### config.mk
export PLATFORM = asap7
export DESIGN_NAME = upct_update_ctrl
export DESIGN_NICKNAME = d
export VERILOG_FILES = /design/src/rtl/upct_update_ctrl.sv
export SDC_FILE = /design/constraint.sdc
export NUM_CORES = 1
export LEC_CHECK = 0
export BUFFER_PORTS_ARGS = -buffer_cell BUFx2_ASAP7_75t_R
export CAP_MARGIN = 20
export CORE_MARGIN = 1
export CORE_UTILIZATION = 30
export CORNER = TC
export DETAILED_ROUTE_END_ITERATION = 12
export GPL_TIMING_DRIVEN = 0
export SETUP_SLACK_MARGIN = 15.0
export SLEW_MARGIN = 30
export SYNTH_ARGS = -nofsm -noshare
export SYNTH_HDL_FRONTEND = slang
export SYNTH_SLANG_ARGS = --single-unit
export TNS_END_PERCENT = 10
### constraint.sdc
# times in ps, capacitances in fF
create_clock -name CLK -period 1560 [get_ports CLK]
set_clock_uncertainty 10 [all_clocks]
set_input_delay 468 -clock CLK [delete_from_list [all_inputs] [get_ports CLK]]
set_output_delay 468 -clock CLK [all_outputs]
set_load 10 [all_outputs]
### src/rtl/upct_update_ctrl.sv
// UPCT update-port front end: round-robin arbitration of upper-PC install requests, a small
// request FIFO, duplicate-allocation bubble and response return to the originating requester.

package core_types_pkg;
    parameter int unsigned UPPER_PC_WIDTH   = 22;
    parameter int unsigned LOG_UPCT_ENTRIES = 3;
endpackage

module upct_update_ctrl
    import core_types_pkg::*;
#(
    parameter int unsigned NUM_REQ    = 2,
    parameter int unsigned FIFO_DEPTH = 4,
    localparam int unsigned ID_W      = (NUM_REQ > 1) ? $clog2(NUM_REQ) : 1
) (
    input  logic                              CLK,
    input  logic                              nRST,

    input  logic [NUM_REQ-1:0]                req_valid,
    input  logic [NUM_REQ-1:0][31:0]          req_start_full_PC,
    output logic [NUM_REQ-1:0]                req_ready,

    input  logic                              flush,

    output logic                              update0_valid,
    output logic [31:0]                       update0_start_full_PC,
    input  logic [LOG_UPCT_ENTRIES-1:0]       update1_upct_index,

    output logic                              resp_valid,
    output logic [ID_W-1:0]                   resp_req_id,
    output logic [UPPER_PC_WIDTH-1:0]         resp_upper_PC,
    output logic [LOG_UPCT_ENTRIES-1:0]       resp_upct_index
);

    localparam int unsigned PTR_W = $clog2(FIFO_DEPTH);
    localparam int unsigned CNT_W = PTR_W + 1;
    localparam int unsigned LOW_W = 32 - UPPER_PC_WIDTH;

    logic [ID_W-1:0]           rr_ptr_q, rr_ptr_d;
    logic [PTR_W-1:0]          head_q, head_d;
    logic [PTR_W-1:0]          tail_q, tail_d;
    logic [CNT_W-1:0]          count_q, count_d;
    logic [ID_W-1:0]           fifo_id_q  [FIFO_DEPTH];
    logic [UPPER_PC_WIDTH-1:0] fifo_upc_q [FIFO_DEPTH];

    logic                      s1_valid_q, s1_valid_d;
    logic [ID_W-1:0]           s1_id_q, s1_id_d;
    logic [UPPER_PC_WIDTH-1:0] s1_upc_q, s1_upc_d;

    logic                      grant_valid;
    logic [ID_W-1:0]           grant_id;
    logic [ID_W-1:0]           scan_idx;
    logic [UPPER_PC_WIDTH-1:0] grant_upc;
    logic [UPPER_PC_WIDTH-1:0] head_upc;
    logic [ID_W-1:0]           head_id;
    logic                      hazard;
    logic                      issue;

    // Only the upper field is stored; the low PC bits are intentionally dropped.
    logic unused_pc_bits;
    assign unused_pc_bits = ^req_start_full_PC;

    always_comb begin
        req_ready   = '0;
        grant_valid = 1'b0;
        grant_id    = '0;
        scan_idx    = '0;
        if ((count_q < CNT_W'(FIFO_DEPTH)) && !flush) begin
            for (int unsigned k = 0; k < NUM_REQ; k++) begin
                scan_idx = rr_ptr_q + ID_W'(k);
                if (!grant_valid && req_valid[scan_idx]) begin
                    grant_valid = 1'b1;
                    grant_id    = scan_idx;
                end
            end
        end
        if (grant_valid) begin
            req_ready[grant_id] = 1'b1;
        end
    end

    assign grant_upc = req_start_full_PC[grant_id][31 -: UPPER_PC_WIDTH];
    assign head_upc  = fifo_upc_q[head_q];
    assign head_id   = fifo_id_q[head_q];

    // Back-to-back issue of the same upper PC would allocate two UPCT entries; one bubble lets
    // the earlier write land so the CAM hits instead.
    assign hazard = s1_valid_q && (head_upc == s1_upc_q);
    assign issue  = (count_q != '0) && !flush && !hazard;

    always_comb begin
        rr_ptr_d   = rr_ptr_q;
        head_d     = head_q;
        tail_d     = tail_q;
        count_d    = count_q;
        s1_valid_d = issue;
        s1_id_d    = s1_id_q;
        s1_upc_d   = s1_upc_q;

        if (grant_valid) begin
            rr_ptr_d = grant_id + ID_W'(1);
            tail_d   = tail_q + PTR_W'(1);
        end
        if (issue) begin
            head_d   = head_q + PTR_W'(1);
            s1_id_d  = head_id;
            s1_upc_d = head_upc;
        end
        case ({grant_valid, issue})
            2'b10:   count_d = count_q + CNT_W'(1);
            2'b01:   count_d = count_q - CNT_W'(1);
            default: count_d = count_q;
        endcase

        if (flush) begin
            head_d     = '0;
            tail_d     = '0;
            count_d    = '0;
            s1_valid_d = 1'b0;
        end
    end

    always_ff @(posedge CLK or negedge nRST) begin
        if (!nRST) begin
            rr_ptr_q   <= '0;
            head_q     <= '0;
            tail_q     <= '0;
            count_q    <= '0;
            s1_valid_q <= 1'b0;
            s1_id_q    <= '0;
            s1_upc_q   <= '0;
        end else begin
            rr_ptr_q   <= rr_ptr_d;
            head_q     <= head_d;
            tail_q     <= tail_d;
            count_q    <= count_d;
            s1_valid_q <= s1_valid_d;
            s1_id_q    <= s1_id_d;
            s1_upc_q   <= s1_upc_d;
        end
    end

    // Payload storage needs no reset; occupancy is tracked by count/head/tail.
    always_ff @(posedge CLK) begin
        if (grant_valid) begin
            fifo_id_q[tail_q]  <= grant_id;
            fifo_upc_q[tail_q] <= grant_upc;
        end
    end

    assign update0_valid         = issue;
    assign update0_start_full_PC = issue ? {head_upc, LOW_W'(0)} : 32'h0;

    assign resp_valid      = s1_valid_q && !flush;
    assign resp_req_id     = s1_id_q;
    assign resp_upper_PC   = s1_upc_q;
    assign resp_upct_index = update1_upct_index;

endmodule

After elaboration in Yosys (flattened, before gate mapping). Memories as Yosys holds them, arrays and structs flattened. A register that Yosys moved wholly into a read port is not among the register bits. Index checks and enable logic that the tools add are counted.

$lt $le $gt $ge: 5. Eq/ne operators: 3. Add/sub/neg operators: 6. Mux-type cells: 26. Reductions and logical operators: 15.

Operator list (count): $mux W32 (3); $eq A22 B22 Y1 (1); $mux W1 (15); $mux W2 (5); $logic_and A1 B1 Y1 (7); $lt A1 B2 Y1 const B (3); $pmux W3 S2 (1); $reduce_bool A3 Y1 (2); $add A2 B1 Y2 const B (2); $logic_not A1 Y1 (4); $reduce_bool A2 Y1 (2); $add A3 B1 Y3 const B (1); $lt A3 B3 Y1 const B (1); $mux W3 (1); $sub A3 B1 Y3 const B (1); $add A1 B1 Y1 const B (2); $eq A2 B1 Y1 const B (1); $eq A2 B2 Y1 const B (1); $demux W1 S1 (1); $ge A1 B1 Y1 const B (1).

Output and inout bits: 62. Memory bits (writable): 92. Register bits after elaboration: 31. Word-level logic and storage cells: 63. Memories kept: 2. Input bits: 72.

Memories: fifo_upc_q (depth 4, width 22, rd ports 1, clocked after Yosys merged registers in 0, wr ports 1, RTL line 44) `logic [UPPER_PC_WIDTH-1:0] fifo_upc_q [FIFO_DEPTH];`; fifo_id_q (depth 4, width 1, rd ports 1, clocked after Yosys merged registers in 1, wr ports 1, RTL line 43) `logic [ID_W-1:0] fifo_id_q [FIFO_DEPTH];`.

Longest topological paths before layout. Gate-level depths: netlist of run 1.

Word-level depth: 13. Depth in mapped cells: 16. Mapped depth without buffers: 13.

Worst setup path after synthesis of run 1. No wires, ideal clock.

Kind: input to output. Start point: in flush. End point: out update0_start_full_PC[10]. Path buffers: 2. Cell stages on the path: 7. Required time: 1082.0 ps. Path slack: 408.4 ps. Arrival: 673.6 ps. Path through: BUFx2 -> OR2x2 -> INVx1 -> OAI21x1 -> INVx2 -> BUFx3 -> AND2x2.

Cells in the longest elaborated chain, start to end: 4.

Ends and longest elaborated chain: start: declaration (RTL line 23) `input logic flush,`; $logic_not A1 Y1 (RTL line 89) `assign issue = (count_q != '0) && !flush && !hazard;`; $logic_and A1 B1 Y1 (2 in series) (RTL line 89); via update0_valid (RTL line 25) `output logic update0_valid,`; $mux W32 (RTL line 152) `assign update0_start_full_PC = issue ? {head_upc, LOW_W'(0)} : 32'h0;`; end: declaration (RTL line 26) `output logic [31:0] update0_start_full_PC,`.

The timed path passes the listed nets, and every way through them passes these cells.

Worst setup path in the final report of run 1.
Start point: in req_valid[1]. End point: out req_ready[1].

Cells in the longest elaborated chain, start to end: 13. Elaborated cells on any way between the ends: 19. Classes of those cells: 2 x order compare; 14 x mux; 3 x reduce/logical.

Ends and longest elaborated chain: start: declaration (RTL line 19) `input logic [NUM_REQ-1:0] req_valid,`; $mux W1 (implied by the code) (2 in series) (RTL line 71) `if (!grant_valid && req_valid[scan_idx]) begin`; $mux W1 (RTL line 71); $mux W1 (RTL line 68) `if ((count_q < CNT_W'(FIFO_DEPTH)) && !flush) begin`; $logic_not A1 Y1 (RTL line 71); $logic_and A1 B1 Y1 (RTL line 71); $mux W1 (*) (RTL line 71); $mux W1 (*) (RTL line 68); via grant_id (RTL line 51) `logic [ID_W-1:0] grant_id;`; $lt A1 B2 Y1 (implied by the code) / $ge A1 B1 Y1 (equally long branches) (RTL line 78) `req_ready[grant_id] = 1'b1;`; $logic_and A1 B1 Y1 (implied by the code) (RTL line 78); $mux W1 (implied by the code) (RTL line 78); $demux W1 S1 (*) (RTL line 78); $mux W2 (*) (RTL line 77) `if (grant_valid) begin`; end: declaration (RTL line 21) `output logic [NUM_REQ-1:0] req_ready,`.

The timed path passes the listed nets; every way through them passes the cells marked *. The select of a mux whose other input is x is not followed.

==> impl_metrics.env, run 1 <==
export IMPL_status="finished, final reports clean"
export IMPL_p_leak_nw=95.9
export IMPL_crit_top_cell="BUFx2"
export IMPL_relSlewSlack_pct=52.0
export IMPL_cts_resized=0
export IMPL_cts_root_buffer="BUFx4"
export IMPL_grt_overflow=0
export IMPL_m2_length_um=1150
export IMPL_route_detailed_drc=0
export IMPL_ios=134
export IMPL_seq_area_frac_synth_pct=40.0
export IMPL_timing_final_crit_share_pct=77.5
export IMPL_synth_area_leaders="DFFHQNx1, OA21x2, DFFASRHQNx1"
export IMPL_required_ps=1082
export IMPL_numCtsBuffers=17
export IMPL_drt_total_wl_um=2590
export IMPL_comb_power_share_pct=51.6
export IMPL_setup_viol=0
export IMPL_synth_compound_area_share_pct=23.9
export IMPL_mappedNetlistArea_um2=97.4
export IMPL_path_clk_slew_ps=14
export IMPL_r2r_slack_ps=888
export IMPL_yosys_warnings=1
export IMPL_vias_per_cell=6.81
export IMPL_synth_comb_area_leader="simple AND/OR/NAND/NOR gates"
export IMPL_drive_gt1_share_pct=47.5
export IMPL_core_area_um2=320
export IMPL_hp_class="reg -> reg"
export IMPL_nNetsFinal=1008
export IMPL_synth_cell_types=32
export IMPL_die_y_um=20.0
export IMPL_synth_most_common_cell="NAND2x1"
export IMPL_dieArea_um2=401
export IMPL_synth_seq_cells=124
export IMPL_crit_slowest_cell="OR3x1"
export IMPL_cts_hold_buf=0
export IMPL_rows=66
export IMPL_cp_max_fo=10
export IMPL_cap_viol_max_count=0
export IMPL_synth_adder_area_share_pct=0.210
export IMPL_route_m3_wl_um=1170
export IMPL_utilization_pct=36.0
export IMPL_synth_top_cell_area_share_pct=27.5
export IMPL_grt_max_degree=33
export IMPL_antenna_cells=0
export IMPL_p_clk_share_pct=16.1
export IMPL_cts_setup_buffers=0
export IMPL_timing_setup_tns_ps=0
export IMPL_p_int_mw=0.388
export IMPL_cts_tree="done"
export IMPL_postSynth_asyncResetShare_pct=25.8
export IMPL_drtAntennaViolNets=0
export IMPL_wl_m4_um=215
export IMPL_initial_core_util_pct=30.4
export IMPL_wl_per_cell_um=2.40
export IMPL_rsz0062_at_grt="no"
export IMPL_path_cells="BUFx2 -> INVx1 -> AO21x1 -> OR3x1 -> INVx1 -> BUFx2 -> BUFx2 -> BUFx2"
export IMPL_critPathLaunchType="input port"
export IMPL_cpPeakStageDelay_ps=52
export IMPL_final_hold_viol_count=0
export IMPL_fmax_mhz=827
export IMPL_grtUsageTotal_pct=7.78
export IMPL_dieWidth_um=20.0
export IMPL_whs_ps=54.8
export IMPL_fin_crit_ps=1209
export IMPL_syn2layout_area_growth_pct=18.5
export IMPL_htree_levels=4
export IMPL_synth_cells=777
export IMPL_criticalPathCategory="in -> out"
export IMPL_first_pass_iters=3
export IMPL_worst_pin_slew_ps=154
export IMPL_initialDrtViolationCount=100
export IMPL_sw_frac_of_total_pct=39.3
export IMPL_vdd_ir_drop_worst_uv=1170
export IMPL_powerDensity_nw_per_um2=5540
export IMPL_grt_pass1_vias=6586
export IMPL_fill_cells=1638
export IMPL_synth_commonest_cells="NAND2x1, OA21x2, DFFHQNx1"
export IMPL_synth_xor_area_share_pct=1.50
export IMPL_worst_setup_path_end_kind="primary output"
export IMPL_synthSimpleGateAreaFrac_pct=26.4
export IMPL_synth_area_per_cell_um2=0.125
export IMPL_maxSlewViolCount=0
export IMPL_dp_hpwl_um=1910
export IMPL_gp_congestion=0.566
export IMPL_vias=7340
export IMPL_insertion_delay_ps=86
export IMPL_yosysTopAreaCell="DFFHQNx1"
export IMPL_switching_power_mw=0.251
export IMPL_grt_pass1_wl_um=3790
export IMPL_clock_path_buffers=2
export IMPL_ys_flop_type="DFFHQNx1"
export IMPL_power_frac_seq_pct=32.2
export IMPL_port_buffers=99
export IMPL_cts_sinks=124
export IMPL_arrival_ps=731
==> power groups by stage <==
stage          clock [mW]  sequential, mW  combinational [mW]
3_3_place_gp            0           0.209               0.328
3_5_place_dp            0           0.208               0.330
4_1_cts             0.104           0.206               0.331
5_1_grt             0.107           0.209               0.344
2_1_floorplan           0           0.205               0.280
6_report            0.103           0.206               0.330
==> placed cells by master, fill, tap and decap left out, types with 8 or more instances in the layout <==
master | synthesis | final
AND2x2 | 66 | 66
AND3x1 | 17 | 17
AO21x1 | 49 | 49
AOI21x1 | 11 | 11
BUFx10 | 0 | 19
BUFx2 | 61 | 162
DFFASRHQNx1 | 32 | 32
DFFHQNx1 | 92 | 92
INVx1 | 65 | 65
NAND2x1 | 127 | 127
NOR2x1 | 11 | 11
OA211x2 | 29 | 29
OA21x2 | 121 | 121
OAI21x1 | 9 | 9
OR2x2 | 27 | 27
OR3x1 | 19 | 19
TIEHIx1 | 1 | 32
TIELOx1 | 1 | 10
XNOR2x2 | 8 | 8
==> per-stage QoR <==
stage               cells  setup slack [ps]  instance area, µm²  power, mW
global route         1078               341                 115      0.659
finish               1078               351                 115      0.639
detailed placement   1048               353                 110      0.539
floorplan             817               408                99.2      0.484
global placement     1048               354                 110      0.537
CTS                  1078               353                 115      0.641
==> final timing paths <==
check / startpoint / end / depth (start not counted)
worst max-delay path: req_valid[1] / req_ready[1] / 8
worst min-delay path: fifo_upc_q[2][8]$_DFFE_PP_ / fifo_upc_q[2][8]$_DFFE_PP_ / 2
worst max register to register: head_q[1]$_DFFE_PN0P_ / count_q[2]$_DFFE_PN0P_ / 15
worst min register to register: fifo_upc_q[2][8]$_DFFE_PP_ / fifo_upc_q[2][8]$_DFFE_PP_ / 2
max in group asynchronous: nRST / resp_upper_PC[16]$_DFFE_PN0P_ / 1
min in group asynchronous: nRST / resp_upper_PC[9]$_DFFE_PN0P_ / 1
==> worst max-delay path, delay by kind of cell <==
| kind | cells | cell delay [ps] |
|---|---|---|
| simple gates | 1 | 52 |
| compound gates | 1 | 25 |
| buf+inv | 6 | 177 |
==> layout make-up <==
class,instances,area (µm²),share of cell area (%)
inverters,66,2.90,2.51
clock inverters,4,0.292,0.253
well taps,132,3.85,3.33
flip-flops and latches,124,39.0,33.8
multi-input cells,520,50.7,43.9
tie cells,42,1.84,1.59
plain buffers,65,4.80,4.16
clock buffers,26,4.91,4.26
repair buffers,99,7.22,6.25
==> layer usage <==
layer  share of wire, %  vias to the layer above  GRT usage [%]
M1                    -                     2807              -
M5                  2.0                        0           1.58
M7                    0                        -              0
M3                   45                      443           14.7
M6                    0                        0              0
M2                   45                     4028           19.4
M4                  8.3                       62           2.30
==> sequential cells by signal, indices dropped and copies added, names as in the netlist <==
register / cells
tail_q: 2
fifo_id_q: 4
s1_valid_q: 1
count_q: 3
rr_ptr_q: 1
fifo_upc_q: 88
resp_upper_PC: 22
resp_req_id: 1
head_q: 2
==> logic make-up (layout without fill, tap and decap cells) <==
| logic type | count (synthesis) | in the layout |
|---|---|---|
| compound gates | 224 | 224 |
| xor+xnor | 9 | 9 |
| fa+ha+maj | 1 | 1 |
| buf+inv | 131 | 260 |
| flops | 124 | 124 |
| other cells | 2 | 42 |
| simple gates | 286 | 286 |
Note: power is estimated with default switching activity, not from simulation.
==> run 2: changes to the inputs <==
- ABC_AREA: default -> 1
- clock period: 1560 -> 1250 ps (I/O delays scaled with it)
==> impl_metrics.env, run 2 <==
export IMPL_drtAntennaViolNets=0
export IMPL_setup_viol=0
export IMPL_grt_max_degree=33
export IMPL_synth_commonest_cells="NOR2x1, INVx1, OAI21x1"
export IMPL_rows=72
export IMPL_die_y_um=21.6
export IMPL_vias_per_cell=6.56
export IMPL_syn2layout_area_growth_pct=16.3
export IMPL_path_clk_slew_ps=14
export IMPL_required_ps=865
export IMPL_timing_final_crit_share_pct=81.2
export IMPL_cap_viol_max_count=0
export IMPL_critPathLaunchType="input port"
export IMPL_route_detailed_drc=0
export IMPL_crit_slowest_cell="BUFx2"
export IMPL_synth_area_leaders="DFFHQNx1, OAI21x1, NOR2x1"
export IMPL_worst_setup_path_end_kind="primary output"
export IMPL_worst_pin_slew_ps=158
export IMPL_final_hold_viol_count=0
export IMPL_final_cell_mix="NOR2x1, BUFx2, INVx1"
export IMPL_cts_tree="done"
export IMPL_finalPower_mw=0.940
export IMPL_grt_pass1_wl_um=4470
export IMPL_largest_reg_flops=88
export IMPL_initial_core_util_pct=30.3
export IMPL_regMostFlops="fifo_upc_q"
export IMPL_cpLargestDelayFamily="buffers and inverters"
export IMPL_fill_cells=1886
export IMPL_synth_seq_cells=124
export IMPL_cp_max_fo=10
export IMPL_wl_per_cell_um=2.40
export IMPL_path_cells="BUFx2 -> NOR2x1 -> INVx1 -> NOR2x1 -> BUFx2 -> BUFx2 -> BUFx2"
export IMPL_ios=134
export IMPL_core_area_um2=379
export IMPL_relSlewSlack_pct=50.5
export IMPL_multi_input_area_um2=63.1
export IMPL_timing_setup_tns_ps=0
export IMPL_crit_top_cell="BUFx2"
export IMPL_drive_gt1_share_pct=23.8
export IMPL_yosys_warnings=1
export IMPL_route_m3_wl_um=1460
export IMPL_first_pass_iters=2
export IMPL_dp_hpwl_um=2390
export IMPL_grtUsageTotal_pct=8.12
export IMPL_port_buffers=100
export IMPL_synth_area_per_cell_um2=0.119
export IMPL_synth_cells=964
export IMPL_m2_length_um=1340
export IMPL_clock_path_buffers=2
export IMPL_maxSlewViolCount=0
export IMPL_wl_m4_um=191
export IMPL_gp_congestion=0.569
export IMPL_cts_hold_buf=0
export IMPL_synth_cell_types=34
export IMPL_seq_area_frac_synth_pct=33.9
export IMPL_initialDrtViolationCount=84
export IMPL_criticalPathCategory="in -> out"
export IMPL_rsz0062_at_grt="no"
export IMPL_status="finished, final reports clean"
export IMPL_fmax_mhz=985
export IMPL_mappedNetlistArea_um2=115
export IMPL_cts_resized=0
export IMPL_p_leak_nw=106
export IMPL_cts_root_buffer="BUFx4"
export IMPL_vdd_ir_drop_worst_uv=1600
export IMPL_fin_crit_ps=1015
export IMPL_powerDensity_nw_per_um2=7040
export IMPL_postSynth_asyncResetShare_pct=25.8
export IMPL_cpPeakStageDelay_ps=57
export IMPL_numCtsBuffers=17
export IMPL_layout_commonest_cell="NOR2x1"
export IMPL_dieArea_um2=465
export IMPL_cp_num_buf_inv=5
export IMPL_grt_pass1_vias=7644
export IMPL_hp_class="reg -> reg"
export IMPL_arrival_ps=630
export IMPL_synth_most_common_cell="NOR2x1"
export IMPL_ys_flop_type="DFFHQNx1"
export IMPL_ff_latch_area_um2=39.0
export IMPL_antenna_cells=0
export IMPL_cts_sinks=124
export IMPL_grt_overflow=0
export IMPL_htree_levels=4
export IMPL_drt_total_wl_um=3070
export IMPL_cts_setup_buffers=0
export IMPL_dieWidth_um=21.6
export IMPL_vias=8401
export IMPL_synth_top_cell_area_share_pct=23.4
export IMPL_yosysTopAreaCell="DFFHQNx1"
export IMPL_insertion_delay_ps=85
export IMPL_nNetsFinal=1196
run 2: changes by cell type after synthesis, sizes merged, moves of 36 or more:
cell   delta
OAI21   +120
AND2     -37
INV      +70
AOI21    +36
OA21     -98
NOR2    +142
AO21     +36
run 2: layout make-up:
| class | count | share of cell area (%) |
|---|---|---|
| clock buffer | 24 | 3.65 |
| tap | 144 | 3.14 |
| inverter | 136 | 4.56 |
| multi-input combinational | 636 | 47.3 |
| tie | 42 | 1.38 |
| buffer | 66 | 4.93 |
| timing repair buffer | 100 | 5.46 |
| clock inverter | 8 | 0.458 |
| sequential | 124 | 29.2 |
run 2: report_power, final:
group	switching (mW)	internal (mW)
sequential	0.0379	0.211
combinational	0.360	0.196
clock	0.0519	0.0828
run 2: metrics by stage:
step	utilization, %	setup slack (ps)	cells	hold slack, ps	area, µm²
floorplan	-	310	1004	54.4	117
global placement	33.8	217	1248	55.8	128
detailed placement	33.8	221	1248	55.9	128
CTS	35.2	220	1280	56.2	134
global route	35.2	211	1280	57.9	134
finish	35.2	235	1280	56.0	134
run 2: routing by layer:
layer	vias up	part of all wire, %	global-route usage [%]
M7	-	0	0
M6	0	0	0
M5	0	2.4	1.76
M4	76	6.2	1.79
M3	383	48	16.1
M2	4636	44	19.9
M1	3306	-	-
run 2: path summary, 6_finish.rpt:
kind	start	cells after the start	slack (ps)	endpoint
max in group asynchronous	nRST	1	882	resp_upper_PC[0]$_DFFE_PN0P_
hold reg to reg	fifo_upc_q[2][10]$_DFFE_PP_	2	56	fifo_upc_q[2][10]$_DFFE_PP_
hold / removal	fifo_upc_q[2][10]$_DFFE_PP_	2	56	fifo_upc_q[2][10]$_DFFE_PP_
setup reg to reg	head_q[0]$_DFFE_PN0P_	19	721	count_q[2]$_DFFE_PN0P_
setup / recovery	flush	7	235	req_ready[1]
min in group asynchronous	nRST	1	308	resp_upper_PC[3]$_DFFE_PN0P_
run 2: cell families after synthesis:
logic type | share of synthesized area (%)
adders and majority gates | 0.178
DFF | 33.9
xor gates and xnor gates | 1.26
other | 0.0762
buffers and inverters | 11.0
AOI/OAI and AO/OA | 26.8
and+or+nand+nor | 26.7
run 2: worst min-delay path, cell delays in order (launching register included):
cell      delay, ps
DFFHQNx1         48
INVx1            11
AO21x1           21
